$ cat src/rtl/cache_miss_ctrl_pkg.sv
// cache_miss_ctrl_pkg: shared state encoding and datapath mux selects for the L1 miss controller.
package cache_miss_ctrl_pkg;
    typedef enum logic [1:0] {IDLE, WRITEBACK, FILL} state_t;
    localparam logic ADDR_SEL_CPU    = 1'b0;
    localparam logic ADDR_SEL_VICTIM = 1'b1;
    localparam logic DATA_SEL_PMEM   = 1'b0;
    localparam logic DATA_SEL_CPU    = 1'b1;
endpackage

$ cat src/rtl/cache_perf_counter.sv
// cache_perf_counter: saturating event counter with synchronous clear (clear beats increment).
module cache_perf_counter
    import cache_miss_ctrl_pkg::*;
#(parameter int W = 16)(
    input  logic         clk,
    input  logic         reset,
    input  logic         clear,
    input  logic         inc,
    output logic [W-1:0] count
);
    always_ff @(posedge clk or posedge reset)
        if (reset) count <= '0;
        else if (clear) count <= '0;
        else if (inc && count != '1) count <= count + W'(1);
endmodule

$ cat config.mk
export PLATFORM = ihp-sg13g2
export DESIGN_NAME = cache_perf_counter
export DESIGN_NICKNAME = d
export VERILOG_FILES = /design/src/rtl/cache_miss_ctrl_pkg.sv /design/src/rtl/cache_perf_counter.sv
export SDC_FILE = /design/constraint.sdc
export NUM_CORES = 1
export LEC_CHECK = 0
export BUFFER_PORTS_ARGS = -buffer_cell sg13g2_buf_2
export CAP_MARGIN = 20
export CORE_AREA = 18 18 81 84
export DETAILED_ROUTE_END_ITERATION = 6
export DIE_AREA = 0 0 99 102
export SYNTH_ARGS = -nofsm -noshare
export SYNTH_HDL_FRONTEND = slang
export SYNTH_SLANG_ARGS = --single-unit
$ cat constraint.sdc
create_clock -name clk -period 1.64 [get_ports clk]
set_clock_uncertainty 0.2 [all_clocks]
set_input_delay 0.246 -clock clk [delete_from_list [all_inputs] [get_ports clk]]
set_output_delay 0.246 -clock clk [all_outputs]
set_load 0.05 [all_outputs]
==> metrics.txt, run 1 <==
# TYPE chip_impl_metric gauge
chip_impl_metric{name="finalSetupViolCount",unit=""} 0
chip_impl_metric{name="share_of_post_route_cells_with_drive_strength_above_1",unit="%"} 21.8
chip_impl_metric{name="dr_wl_metal4",unit="um"} 19
chip_impl_metric{name="cts_post_setup_buffers_inserted",unit=""} 0
chip_impl_metric{name="cts_max_path_buffers",unit=""} 2
chip_impl_metric{name="cts.sinks",unit=""} 16
chip_impl_info{name="synth_ff_type",value="sg13g2_dfrbpq_1"} 1
chip_impl_metric{name="worst_ep_required_time",unit="ns"} 1.48
chip_impl_metric{name="p_leak",unit="nW"} 142
chip_impl_metric{name="slew-limit-headroom",unit="%"} 88.9
chip_impl_metric{name="cts_htree_levels",unit=""} 2
chip_impl_metric{name="globalRouteOverflowTotal",unit=""} 0
chip_impl_metric{name="finalWorstPathRequiredPeriod",unit="ns"} 1.43
chip_impl_metric{name="via_count_of_the_first_global_routing_pass",unit=""} 774
chip_impl_metric{name="grtUsageTotal",unit="%"} 4.39
chip_impl_metric{name="tightest_slew",unit="ns"} 0.278
chip_impl_metric{name="crit_arrival",unit="ns"} 1.27
chip_impl_metric{name="ys_seq_elements",unit=""} 16
chip_impl_metric{name="initial_antenna_violation_count",unit=""} 0
chip_impl_metric{name="timing.critical_path.fanout_max",unit=""} 8
chip_impl_info{name="synth.area.top_cells",value="sg13g2_dfrbpq_1 50%, sg13g2_nor3_1 8.7%, sg13g2_a21oi_1 7.0%, sg13g2_nor2_1 4.6%, sg13g2_nand4_1 3.5%"} 1
chip_impl_metric{name="dp_hpwl",unit="mm"} 2.21
chip_impl_info{name="synthDominantAreaCellType",value="sg13g2_dfrbpq_1"} 1
chip_impl_metric{name="cts_bufs_inserted",unit=""} 5
chip_impl_metric{name="insertedDiodeCount",unit=""} 0
chip_impl_info{name="endpoint_kind",value="register"} 1
chip_impl_metric{name="place.gp.congestion",unit=""} 0.474
chip_impl_metric{name="drcViolationCount",unit=""} 0
chip_impl_info{name="clockRootBuffer",value="sg13g2_buf_2"} 1
chip_impl_metric{name="grt_pass1_wl",unit="mm"} 4.80
chip_impl_metric{name="worst_skew_pair_later_pin_latency",unit="ns"} 0.18
chip_impl_metric{name="timing.final.max_slew_violations",unit=""} 0
chip_impl_metric{name="internal-power",unit="mW"} 0.597
chip_impl_metric{name="route.detailed.wl_per_inst",unit="um"} 22.7
chip_impl_metric{name="power.share.clock",unit="%"} 20.5
chip_impl_metric{name="iteration_count_of_the_initial_detailed_routing_pass",unit=""} 4
chip_impl_metric{name="antenna_nets_post_route",unit=""} 0
chip_impl_metric{name="postRouteWirelength",unit="mm"} 2.82
chip_impl_info{name="cts_tree",value="built"} 1
chip_impl_metric{name="synthCells",unit=""} 97
chip_impl_metric{name="timing.setup.tns",unit="ns"} 0
chip_impl_metric{name="drv_cap",unit=""} 0
chip_impl_metric{name="net-switching-power",unit="mW"} 0.108
chip_impl_info{name="ys_top_cells_by_count",value="16 x sg13g2_dfrbpq_1, 15 x sg13g2_nor3_1, 12 x sg13g2_a21oi_1"} 1
chip_impl_info{name="largest_reg_by_ff_count",value="count"} 1
chip_impl_metric{name="metal2_length",unit="mm"} 1.60
chip_impl_metric{name="dp_slack",unit="ns"} 0.230
chip_impl_metric{name="initial_utilization",unit="%"} 39.0
chip_impl_info{name="min_delay_worst_type",value="in2reg"} 1
chip_impl_metric{name="ys_types",unit=""} 18
chip_impl_metric{name="fp-row-count",unit=""} 17
chip_impl_metric{name="synth_area",unit="um^2"} 1560
chip_impl_metric{name="largest_register_ffs",unit=""} 16
chip_impl_metric{name="ports_placed_on_the_boundary",unit=""} 20
chip_impl_metric{name="fin_crit_sh",unit="%"} 87.0
chip_impl_metric{name="grt_max_degree",unit=""} 9
chip_impl_metric{name="post_layout_net_count",unit=""} 130
chip_impl_metric{name="post_cts_hold_buffer_count",unit=""} 0
chip_impl_metric{name="synth_seq_area_share",unit="%"} 50.2
chip_impl_metric{name="max_freq",unit="MHz"} 701
chip_impl_metric{name="dr_total_vias",unit=""} 780
chip_impl_metric{name="pwr_dens",unit="nW/um^2"} 391
chip_impl_metric{name="synth_nets",unit=""} 101
chip_impl_metric{name="port-buffer-count",unit=""} 19
chip_impl_info{name="rsz0062_at_grt",value="no"} 1
chip_impl_metric{name="areaGrowthSynthToFinish",unit="%"} 15.3
chip_impl_info{name="worst_setup_path_start_kind",value="register"} 1
chip_impl_metric{name="core_region_area",unit="um^2"} 4010
chip_impl_metric{name="pwr-share-comb",unit="%"} 3.9
chip_impl_metric{name="detailroute.wirelength.metal3",unit="mm"} 1.20
chip_impl_metric{name="die-width",unit="um"} 99
chip_impl_metric{name="synth_top_area_share",unit="%"} 50.2
chip_impl_metric{name="proportion_of_power_drawn_by_flip_flops_and_latches",unit="%"} 75.6
chip_impl_metric{name="sw_frac_of_total",unit="%"} 15.3
chip_impl_metric{name="fill_cells",unit=""} 259
chip_impl_info{name="run_status",value="finished clean"} 1
chip_impl_info{name="top_regs",value="count (16)"} 1
chip_impl_info{name="setup.worst_path.class",value="reg2reg"} 1
chip_impl_metric{name="syn_area_per_cell",unit="um^2"} 16.1
chip_impl_metric{name="clk_pin_slew",unit="ns"} 0.05
chip_impl_metric{name="final_hold_fails",unit=""} 0
chip_impl_metric{name="yosys_warnings",unit=""} 1
chip_impl_metric{name="die_area",unit="um^2"} 10100
chip_impl_metric{name="fp.dieH",unit="um"} 102
chip_impl_metric{name="final.setup.worst_slack",unit="ns"} 0.214
chip_impl_metric{name="nWellTaps",unit=""} 0
chip_impl_metric{name="average_via_count_per_standard_cell",unit=""} 6.29
chip_impl_info{name="yosys.cell_count.top_type",value="sg13g2_dfrbpq_1"} 1
chip_impl_metric{name="vdd.ir_drop.worst",unit="mV"} 1.27
chip_impl_metric{name="drt_iter0_markers",unit=""} 35
chip_impl_metric{name="pins_over_their_fanout_limit",unit=""} 0
chip_impl_metric{name="cts_resized",unit=""} 0
==> stage by stage <==
step	instances	total power, mW	instance area (um^2)	utilization [%]	hold slack, ns
after floorplan	97	0.557	1560	-	0.157
after global placement	119	0.568	1760	43.8	0.108
after detailed placement	119	0.569	1760	43.8	0.110
after CTS	124	0.710	1800	44.9	0.0341
after global routing	124	0.732	1800	44.9	0.0345
final	124	0.705	1800	44.9	0.0401
==> placed cells by master (no fill, tap or decap), types with 4 or more instances in the layout <==
cell type	Yosys	layout
sg13g2_a21oi_1	12	12
sg13g2_nand2_1	5	5
sg13g2_buf_1	3	6
sg13g2_nor2_1	10	10
sg13g2_dfrbpq_1	16	16
sg13g2_nand4_1	5	5
sg13g2_nor3_1	15	15
sg13g2_buf_2	0	24
sg13g2_nand3_1	5	5
sg13g2_nor2b_1	4	4
sg13g2_inv_1	7	7
==> critical path, cell delays in order, from the launching register on <==
cell and delay, ns:
sg13g2_dfrbpq_1 0.25, sg13g2_nand4_1 0.26, sg13g2_nor4_2 0.29, sg13g2_nand3_1 0.13
sg13g2_a221oi_1 0.15
==> kinds of logic (layout without fill, tap and decap cells) <==
| family | after synthesis | in the layout | synth area share [%] |
|---|---|---|---|
| AND/OR/NAND/NOR | 53 | 53 | 33.4 |
| flip-flops | 16 | 16 | 50.2 |
| AO/OA/AOI/OAI | 15 | 15 | 9.06 |
| buffers and inverters | 10 | 37 | 3.83 |
| multiplexers | 3 | 3 | 3.48 |
==> cell type report <==
| class | instances | area [um^2] | area share (%) |
|---|---|---|---|
| repair buffers | 25 | 216 | 12.0 |
| multi-input cells | 71 | 719 | 39.9 |
| clock buffers | 5 | 45.4 | 2.52 |
| inverters | 7 | 38.1 | 2.11 |
| flip-flops and latches | 16 | 784 | 43.5 |
==> power by group through the flow <==
stage	sequential (mW)	combinational, mW	clock [mW]
floorplan	0.546	0.0111	0
global placement	0.541	0.0273	0
detailed placement	0.541	0.0280	0
CTS	0.533	0.0281	0.149
global route	0.532	0.0302	0.169
finish	0.533	0.0276	0.144
==> routing by layer <==
| layer | vias up | part of all wire (%) | global-route usage [%] |
|---|---|---|---|
| Metal1 | 417 | - | - |
| Metal3 | 8 | 43 | 6.54 |
| Metal5 | - | 0 | 0 |
| Metal4 | 0 | 0.67 | 0 |
| Metal2 | 355 | 57 | 11.5 |
==> worst paths after layout <==
path                       startpoint         to  slack, ns  cells after the start
max                          count[2]  count[14]       0.21                      4
min                             clear  count[15]       0.04                      2
max reg2reg                  count[2]  count[14]       0.21                      4
min reg2reg                 count[15]  count[15]       0.12                      2
max in group asynchronous       reset   count[1]       0.89                      3
min in group asynchronous       reset   count[8]       0.31                      3
(Power assumes the default switching activity.)
==> inputs of run 2 (changes only) <==
Settings changed: CELL_PAD_IN_SITES_DETAIL_PLACEMENT set to 1, CELL_PAD_IN_SITES_GLOBAL_PLACEMENT set to 2, CORE_AREA 18 18 81 84 to not set, CORE_UTILIZATION set to 35, DIE_AREA 0 0 99 102 to not set, PLACE_DENSITY_LB_ADDON set to 0.1.
==> run 2 against run 1 <==
Effect of this change:
- combinational power rose by 1%
- register-to-register slack got worse by 0.02 ns
- die area increased by 2.6%
- routed wire length is 11% higher
- sequential power barely moved
- utilization down 2.4 points
- clock power about the same
- final cell count up 0.81%
- largest cell class unchanged
==> metrics.txt, run 2 (synthesis gave the netlist of run 1 again) <==
# TYPE chip_impl_metric gauge
chip_impl_metric{name="finalSetupViolCount",unit=""} 0
chip_impl_info{name="reg2reg_to",value="count[2]"} 1
chip_impl_metric{name="initial_utilization",unit="%"} 36.7
chip_impl_metric{name="dr_wl_metal4",unit="um"} 29
chip_impl_info{name="worst_setup_path_start_kind",value="register"} 1
chip_impl_metric{name="ff2ff_setup_slack",unit="ns"} 0.20
chip_impl_metric{name="max_freq",unit="MHz"} 693
chip_impl_metric{name="cts_bufs_inserted",unit=""} 5
chip_impl_metric{name="final_util",unit="%"} 42.5
chip_impl_metric{name="port-buffer-count",unit=""} 19
chip_impl_metric{name="grt_pass1_wl",unit="mm"} 5.32
chip_impl_metric{name="worstRegToRegCells",unit=""} 4
chip_impl_metric{name="timing.critical_path.fanout_max",unit=""} 6
chip_impl_metric{name="nWellTaps",unit=""} 0
chip_impl_metric{name="route.detailed.wl_per_inst",unit="um"} 25.0
chip_impl_metric{name="core_region_area",unit="um^2"} 4260
chip_impl_metric{name="initial_antenna_violation_count",unit=""} 0
chip_impl_metric{name="fp-row-count",unit=""} 17
chip_impl_metric{name="fp.dieH",unit="um"} 102
chip_impl_metric{name="metal2_length",unit="mm"} 1.70
chip_impl_metric{name="finalWorstPathRequiredPeriod",unit="ns"} 1.44
chip_impl_metric{name="post_layout_net_count",unit=""} 131
chip_impl_metric{name="slew-limit-headroom",unit="%"} 87.4
chip_impl_metric{name="clk_pin_slew",unit="ns"} 0.05
chip_impl_metric{name="areaGrowthSynthToFinish",unit="%"} 15.8
chip_impl_metric{name="average_via_count_per_standard_cell",unit=""} 6.39
chip_impl_info{name="run_status",value="finished clean"} 1
chip_impl_info{name="top_layer",value="Metal4"} 1
chip_impl_metric{name="pwr_dens",unit="nW/um^2"} 390
chip_impl_metric{name="via_count_of_the_first_global_routing_pass",unit=""} 870
chip_impl_info{name="largest_reg_by_ff_count",value="count"} 1
chip_impl_metric{name="post_cts_hold_buffer_count",unit=""} 0
chip_impl_metric{name="timing.setup.tns",unit="ns"} 0
chip_impl_info{name="endpoint",value="count[2]"} 1
chip_impl_metric{name="globalRouteOverflowTotal",unit=""} 0
chip_impl_metric{name="detailroute.wirelength.metal3",unit="mm"} 1.40
chip_impl_metric{name="dr_total_vias",unit=""} 799
chip_impl_metric{name="cts_resized",unit=""} 0
chip_impl_metric{name="worst_ep_required_time",unit="ns"} 1.49
chip_impl_info{name="critPathLaunch",value="count[8]"} 1
chip_impl_metric{name="cts_post_setup_buffers_inserted",unit=""} 0
chip_impl_metric{name="tightest_slew",unit="ns"} 0.317
chip_impl_info{name="setup.worst_path.class",value="reg2reg"} 1
chip_impl_metric{name="antenna_nets_post_route",unit=""} 0
chip_impl_metric{name="finalInstanceArea",unit="um^2"} 1810
chip_impl_info{name="timing.critical_path.cells",value="nand3_1 > nor4_2 > a21oi_1 > nor3_1"} 1
chip_impl_metric{name="final_hold_fails",unit=""} 0
chip_impl_metric{name="grt_max_degree",unit=""} 9
chip_impl_info{name="endpoint_kind",value="register"} 1
chip_impl_metric{name="grtUsageTotal",unit="%"} 4.75
chip_impl_info{name="min_delay_worst_type",value="in2reg"} 1
chip_impl_metric{name="cts_htree_levels",unit=""} 2
chip_impl_metric{name="die-width",unit="um"} 102
chip_impl_metric{name="ports_placed_on_the_boundary",unit=""} 20
chip_impl_metric{name="crit_arrival",unit="ns"} 1.29
chip_impl_metric{name="path_depth",unit=""} 4
chip_impl_metric{name="worst_skew_pair_later_pin_latency",unit="ns"} 0.18
chip_impl_info{name="final_cell_mix",value="24 x sg13g2_buf_2, 16 x sg13g2_dfrbpq_1, 15 x sg13g2_nor3_1"} 1
chip_impl_metric{name="p_leak",unit="nW"} 146
chip_impl_metric{name="drcViolationCount",unit=""} 0
chip_impl_metric{name="drv_cap",unit=""} 0
chip_impl_metric{name="placed_cell_area",unit="um^2"} 1760
chip_impl_metric{name="worstPathBufferInverterCount",unit=""} 0
chip_impl_metric{name="dp_hpwl",unit="mm"} 2.41
chip_impl_metric{name="die_area",unit="um^2"} 10400
chip_impl_metric{name="cts.sinks",unit=""} 16
chip_impl_metric{name="iteration_count_of_the_initial_detailed_routing_pass",unit=""} 4
chip_impl_metric{name="fin_crit_sh",unit="%"} 88.0
chip_impl_metric{name="vdd.ir_drop.worst",unit="mV"} 1.39
chip_impl_metric{name="drt_iter0_markers",unit=""} 40
chip_impl_info{name="clockRootBuffer",value="sg13g2_buf_2"} 1
chip_impl_info{name="rsz0062_at_grt",value="no"} 1
chip_impl_metric{name="max_stage_delay",unit="ns"} 0.35
chip_impl_metric{name="cts_max_path_buffers",unit=""} 2
chip_impl_metric{name="timing.final.max_slew_violations",unit=""} 0
chip_impl_metric{name="insertedDiodeCount",unit=""} 0
chip_impl_info{name="crit_slowest_cell",value="sg13g2_nor4_2"} 1
chip_impl_metric{name="largest_register_ffs",unit=""} 16
chip_impl_info{name="top_regs",value="count (16)"} 1
chip_impl_metric{name="place.gp.congestion",unit=""} 0.465
chip_impl_metric{name="pins_over_their_fanout_limit",unit=""} 0
chip_impl_info{name="timing.rr.start",value="count[8]"} 1
chip_impl_info{name="mostFrequentLayoutCell",value="sg13g2_buf_2"} 1
chip_impl_metric{name="postRouteWirelength",unit="mm"} 3.13
chip_impl_metric{name="p_total",unit="mW"} 0.705
chip_impl_metric{name="share_of_post_route_cells_with_drive_strength_above_1",unit="%"} 21.6
chip_impl_info{name="cp_top_family",value="simple AND/OR/NAND/NOR gates"} 1
chip_impl_info{name="cts_tree",value="built"} 1
-- run 2: cell types whose count changed in the layout (fill, tap and decap cells not counted), sizes merged --
cell,change
buf,+1
-- run 2: routing by layer --
metal,vias up,track usage (%)
Metal5,-,0
Metal3,7,7.78
Metal2,373,11.7
Metal1,419,-
Metal4,0,0
-- run 2: worst reg2reg max path, delay by kind of cell (launching register included) --
family	cells	stage delay [ns]
simple gates	3	0.74
flops	1	0.23
compound gates	1	0.13
-- run 2: cell type report --
type / instances / area (um^2)
inverter: 7 / 38.1
clock buffer: 5 / 45.4
multi-input combinational: 71 / 719
sequential: 16 / 784
timing repair buffer: 26 / 223
fill: 313 / 2450
-- run 2: worst min-delay path by stage --
stage,slack (ns),endpoint,depth (start not counted),startpoint
after detailed placement,0.12,count[5],2,count[5]
after floorplan,0.16,count[0],2,inc
after global routing,0.04,count[6],2,clear
after CTS,0.05,count[6],2,clear
final,0.06,count[6],2,clear
after global placement,0.11,count[5],2,count[5]
-- run 2: stage by stage --
step / setup slack [ns] / hold slack, ns / std cells
detailed placement: 0.211 / 0.120 / 120
finish: 0.197 / 0.0559 / 125
floorplan: 0.183 / 0.157 / 97
CTS: 0.196 / 0.0484 / 125
global route: 0.0324 / 0.0401 / 125
global placement: 0.231 / 0.112 / 120
-- run 2: power by group --
part	internal [mW]	switching [mW]
Clock	0.0602	0.0832
Combinational	0.00751	0.0204
Sequential	0.530	0.00396
==> inputs of run 3 (changes only) <==
Settings changed: CTS_BUF_LIST set to sg13g2_buf_8 sg13g2_buf_16.
==> run 3 against run 2 <==
Effect of this change:
- global-route usage down 0.080 points
- critical path depth unchanged
- via count down 0.75%
- highest routed layer unchanged
- sequential share of layout area down 1.7 points
- non-clock buffer count unchanged
- largest cell class unchanged
- register-to-register slack about the same
- first-iteration DRC count up 13%
- worst hold slack better by 0.052 ns
- clock-buffer cell count unchanged
==> metrics.txt, run 3 (synthesis gave the netlist of run 1 again) <==
# TYPE chip_impl_metric gauge
chip_impl_metric{name="timing.final.max_slew_violations",unit=""} 0
chip_impl_metric{name="fin_crit_sh",unit="%"} 88.2
chip_impl_metric{name="p_leak",unit="nW"} 145
chip_impl_metric{name="tightest_slew",unit="ns"} 0.325
chip_impl_metric{name="die_area",unit="um^2"} 10400
chip_impl_metric{name="pins_over_their_fanout_limit",unit=""} 0
chip_impl_metric{name="max_freq",unit="MHz"} 691
chip_impl_info{name="cts_tree",value="built"} 1
chip_impl_metric{name="finalWorstPathRequiredPeriod",unit="ns"} 1.45
chip_impl_info{name="largest_reg_by_ff_count",value="count"} 1
chip_impl_metric{name="antenna_nets_post_route",unit=""} 0
chip_impl_metric{name="cts_htree_levels",unit=""} 2
chip_impl_info{name="top_regs",value="count (16)"} 1
chip_impl_metric{name="vdd.ir_drop.worst",unit="mV"} 2.31
chip_impl_metric{name="dr_total_vias",unit=""} 793
chip_impl_metric{name="crit_arrival",unit="ns"} 1.24
chip_impl_metric{name="fp.dieH",unit="um"} 102
chip_impl_metric{name="timing.setup.tns",unit="ns"} 0
chip_impl_metric{name="die-width",unit="um"} 102
chip_impl_metric{name="cts_resized",unit=""} 0
chip_impl_metric{name="final.setup.worst_slack",unit="ns"} 0.193
chip_impl_metric{name="postRouteWirelength",unit="mm"} 3.11
chip_impl_metric{name="worst_skew_pair_later_pin_latency",unit="ns"} 0.14
chip_impl_metric{name="post_layout_net_count",unit=""} 131
chip_impl_metric{name="share_of_post_route_cells_with_drive_strength_above_1",unit="%"} 21.6
chip_impl_metric{name="dr_wl_metal4",unit="um"} 53
chip_impl_metric{name="clk_pin_slew",unit="ns"} 0.02
chip_impl_metric{name="finalSetupViolCount",unit=""} 0
chip_impl_info{name="setup.worst_path.class",value="reg2reg"} 1
chip_impl_info{name="endpoint_kind",value="register"} 1
chip_impl_metric{name="final_hold_fails",unit=""} 0
chip_impl_metric{name="ports_placed_on_the_boundary",unit=""} 20
chip_impl_metric{name="place.gp.congestion",unit=""} 0.465
chip_impl_metric{name="iteration_count_of_the_initial_detailed_routing_pass",unit=""} 4
chip_impl_metric{name="average_via_count_per_standard_cell",unit=""} 6.34
chip_impl_info{name="clockRootBuffer",value="sg13g2_buf_8"} 1
chip_impl_metric{name="drv_cap",unit=""} 0
chip_impl_metric{name="insertedDiodeCount",unit=""} 0
chip_impl_metric{name="cts_post_setup_buffers_inserted",unit=""} 0
chip_impl_metric{name="drcViolationCount",unit=""} 0
chip_impl_metric{name="fp-row-count",unit=""} 17
chip_impl_metric{name="via_count_of_the_first_global_routing_pass",unit=""} 853
chip_impl_metric{name="core_region_area",unit="um^2"} 4260
chip_impl_metric{name="cts.sinks",unit=""} 16
chip_impl_metric{name="grtUsageTotal",unit="%"} 4.67
chip_impl_info{name="rsz0062_at_grt",value="no"} 1
chip_impl_metric{name="detailroute.wirelength.metal3",unit="mm"} 1.34
chip_impl_metric{name="pwr_dens",unit="nW/um^2"} 473
chip_impl_metric{name="nWellTaps",unit=""} 0
chip_impl_info{name="min_delay_worst_type",value="in2reg"} 1
chip_impl_metric{name="port-buffer-count",unit=""} 19
chip_impl_metric{name="worst_ep_required_time",unit="ns"} 1.44
chip_impl_metric{name="timing.critical_path.fanout_max",unit=""} 6
chip_impl_metric{name="metal2_length",unit="mm"} 1.72
chip_impl_metric{name="largest_register_ffs",unit=""} 16
chip_impl_info{name="mostFrequentLayoutCell",value="sg13g2_buf_2"} 1
chip_impl_metric{name="globalRouteOverflowTotal",unit=""} 0
chip_impl_metric{name="areaGrowthSynthToFinish",unit="%"} 20.4
chip_impl_metric{name="p_total",unit="mW"} 0.890
chip_impl_metric{name="dp_slack",unit="ns"} 0.211
chip_impl_metric{name="post_cts_hold_buffer_count",unit=""} 0
chip_impl_metric{name="initial_utilization",unit="%"} 36.7
chip_impl_metric{name="cts_max_path_buffers",unit=""} 2
chip_impl_metric{name="slew-limit-headroom",unit="%"} 87.0
chip_impl_metric{name="initial_antenna_violation_count",unit=""} 0
chip_impl_metric{name="grt_pass1_wl",unit="mm"} 5.24
chip_impl_metric{name="dp_hpwl",unit="mm"} 2.41
chip_impl_metric{name="final_util",unit="%"} 44.2
chip_impl_info{name="worst_setup_path_start_kind",value="register"} 1
chip_impl_metric{name="grt_max_degree",unit=""} 9
chip_impl_metric{name="cts_bufs_inserted",unit=""} 5
chip_impl_metric{name="drt_iter0_markers",unit=""} 45
chip_impl_info{name="run_status",value="finished clean"} 1
chip_impl_metric{name="route.detailed.wl_per_inst",unit="um"} 24.9
chip_impl_info{name="final_cell_mix",value="19 x sg13g2_buf_2, 16 x sg13g2_dfrbpq_1, 15 x sg13g2_nor3_1"} 1
[run 3: changes by cell type in the layout (fill, tap and decap cells not counted)]
cell and change:
sg13g2_buf_2 -5, sg13g2_buf_8 +5
[run 3: path summary, 6_finish.rpt]
| path | from | to | slack (ns) | cells after the start |
|---|---|---|---|---|
| worst max-delay path | count[8] | count[2] | 0.19 | 4 |
| worst min-delay path | clear | count[6] | 0.11 | 2 |
| worst max register to register | count[8] | count[2] | 0.19 | 4 |
| worst min register to register | count[15] | count[15] | 0.13 | 2 |
| max in group asynchronous | reset | count[0] | 0.80 | 3 |
| min in group asynchronous | reset | count[9] | 0.14 | 2 |
[run 3: power breakdown]
group / internal (mW) / switching, mW
clock: 0.224 / 0.102
combinational: 0.00752 / 0.0205
sequential: 0.533 / 0.00388
total: 0.764 / 0.126
[run 3: stage by stage]
step	area, um^2	hold slack [ns]	std cells
global route	1880	0.118	125
finish	1880	0.108	125
detailed placement	1760	0.120	120
CTS	1880	0.106	125
global placement	1760	0.112	120
floorplan	1560	0.157	97
[run 3: layout make-up]
| cell class | count | area (um^2) |
|---|---|---|
| inverters | 7 | 38.1 |
| multi-input cells | 71 | 719 |
| clock buffers | 5 | 118 |
| fillers | 305 | 2380 |
| flip-flops and latches | 16 | 784 |
| repair buffers | 26 | 223 |
[run 3: critical path, stage by stage, from the launching register on]
cell             delay (ns)
sg13g2_dfrbpq_1        0.22
sg13g2_nand3_1         0.26
sg13g2_nor4_2          0.36
sg13g2_a21oi_1         0.13
sg13g2_nor3_1          0.13
[run 3: metal layers]
metal	global-route usage, %	up-vias	part of all wire, %
Metal1	-	425	-
Metal2	12.1	357	55
Metal3	7.23	11	43
Metal4	0	0	1.7
Metal5	0	-	0
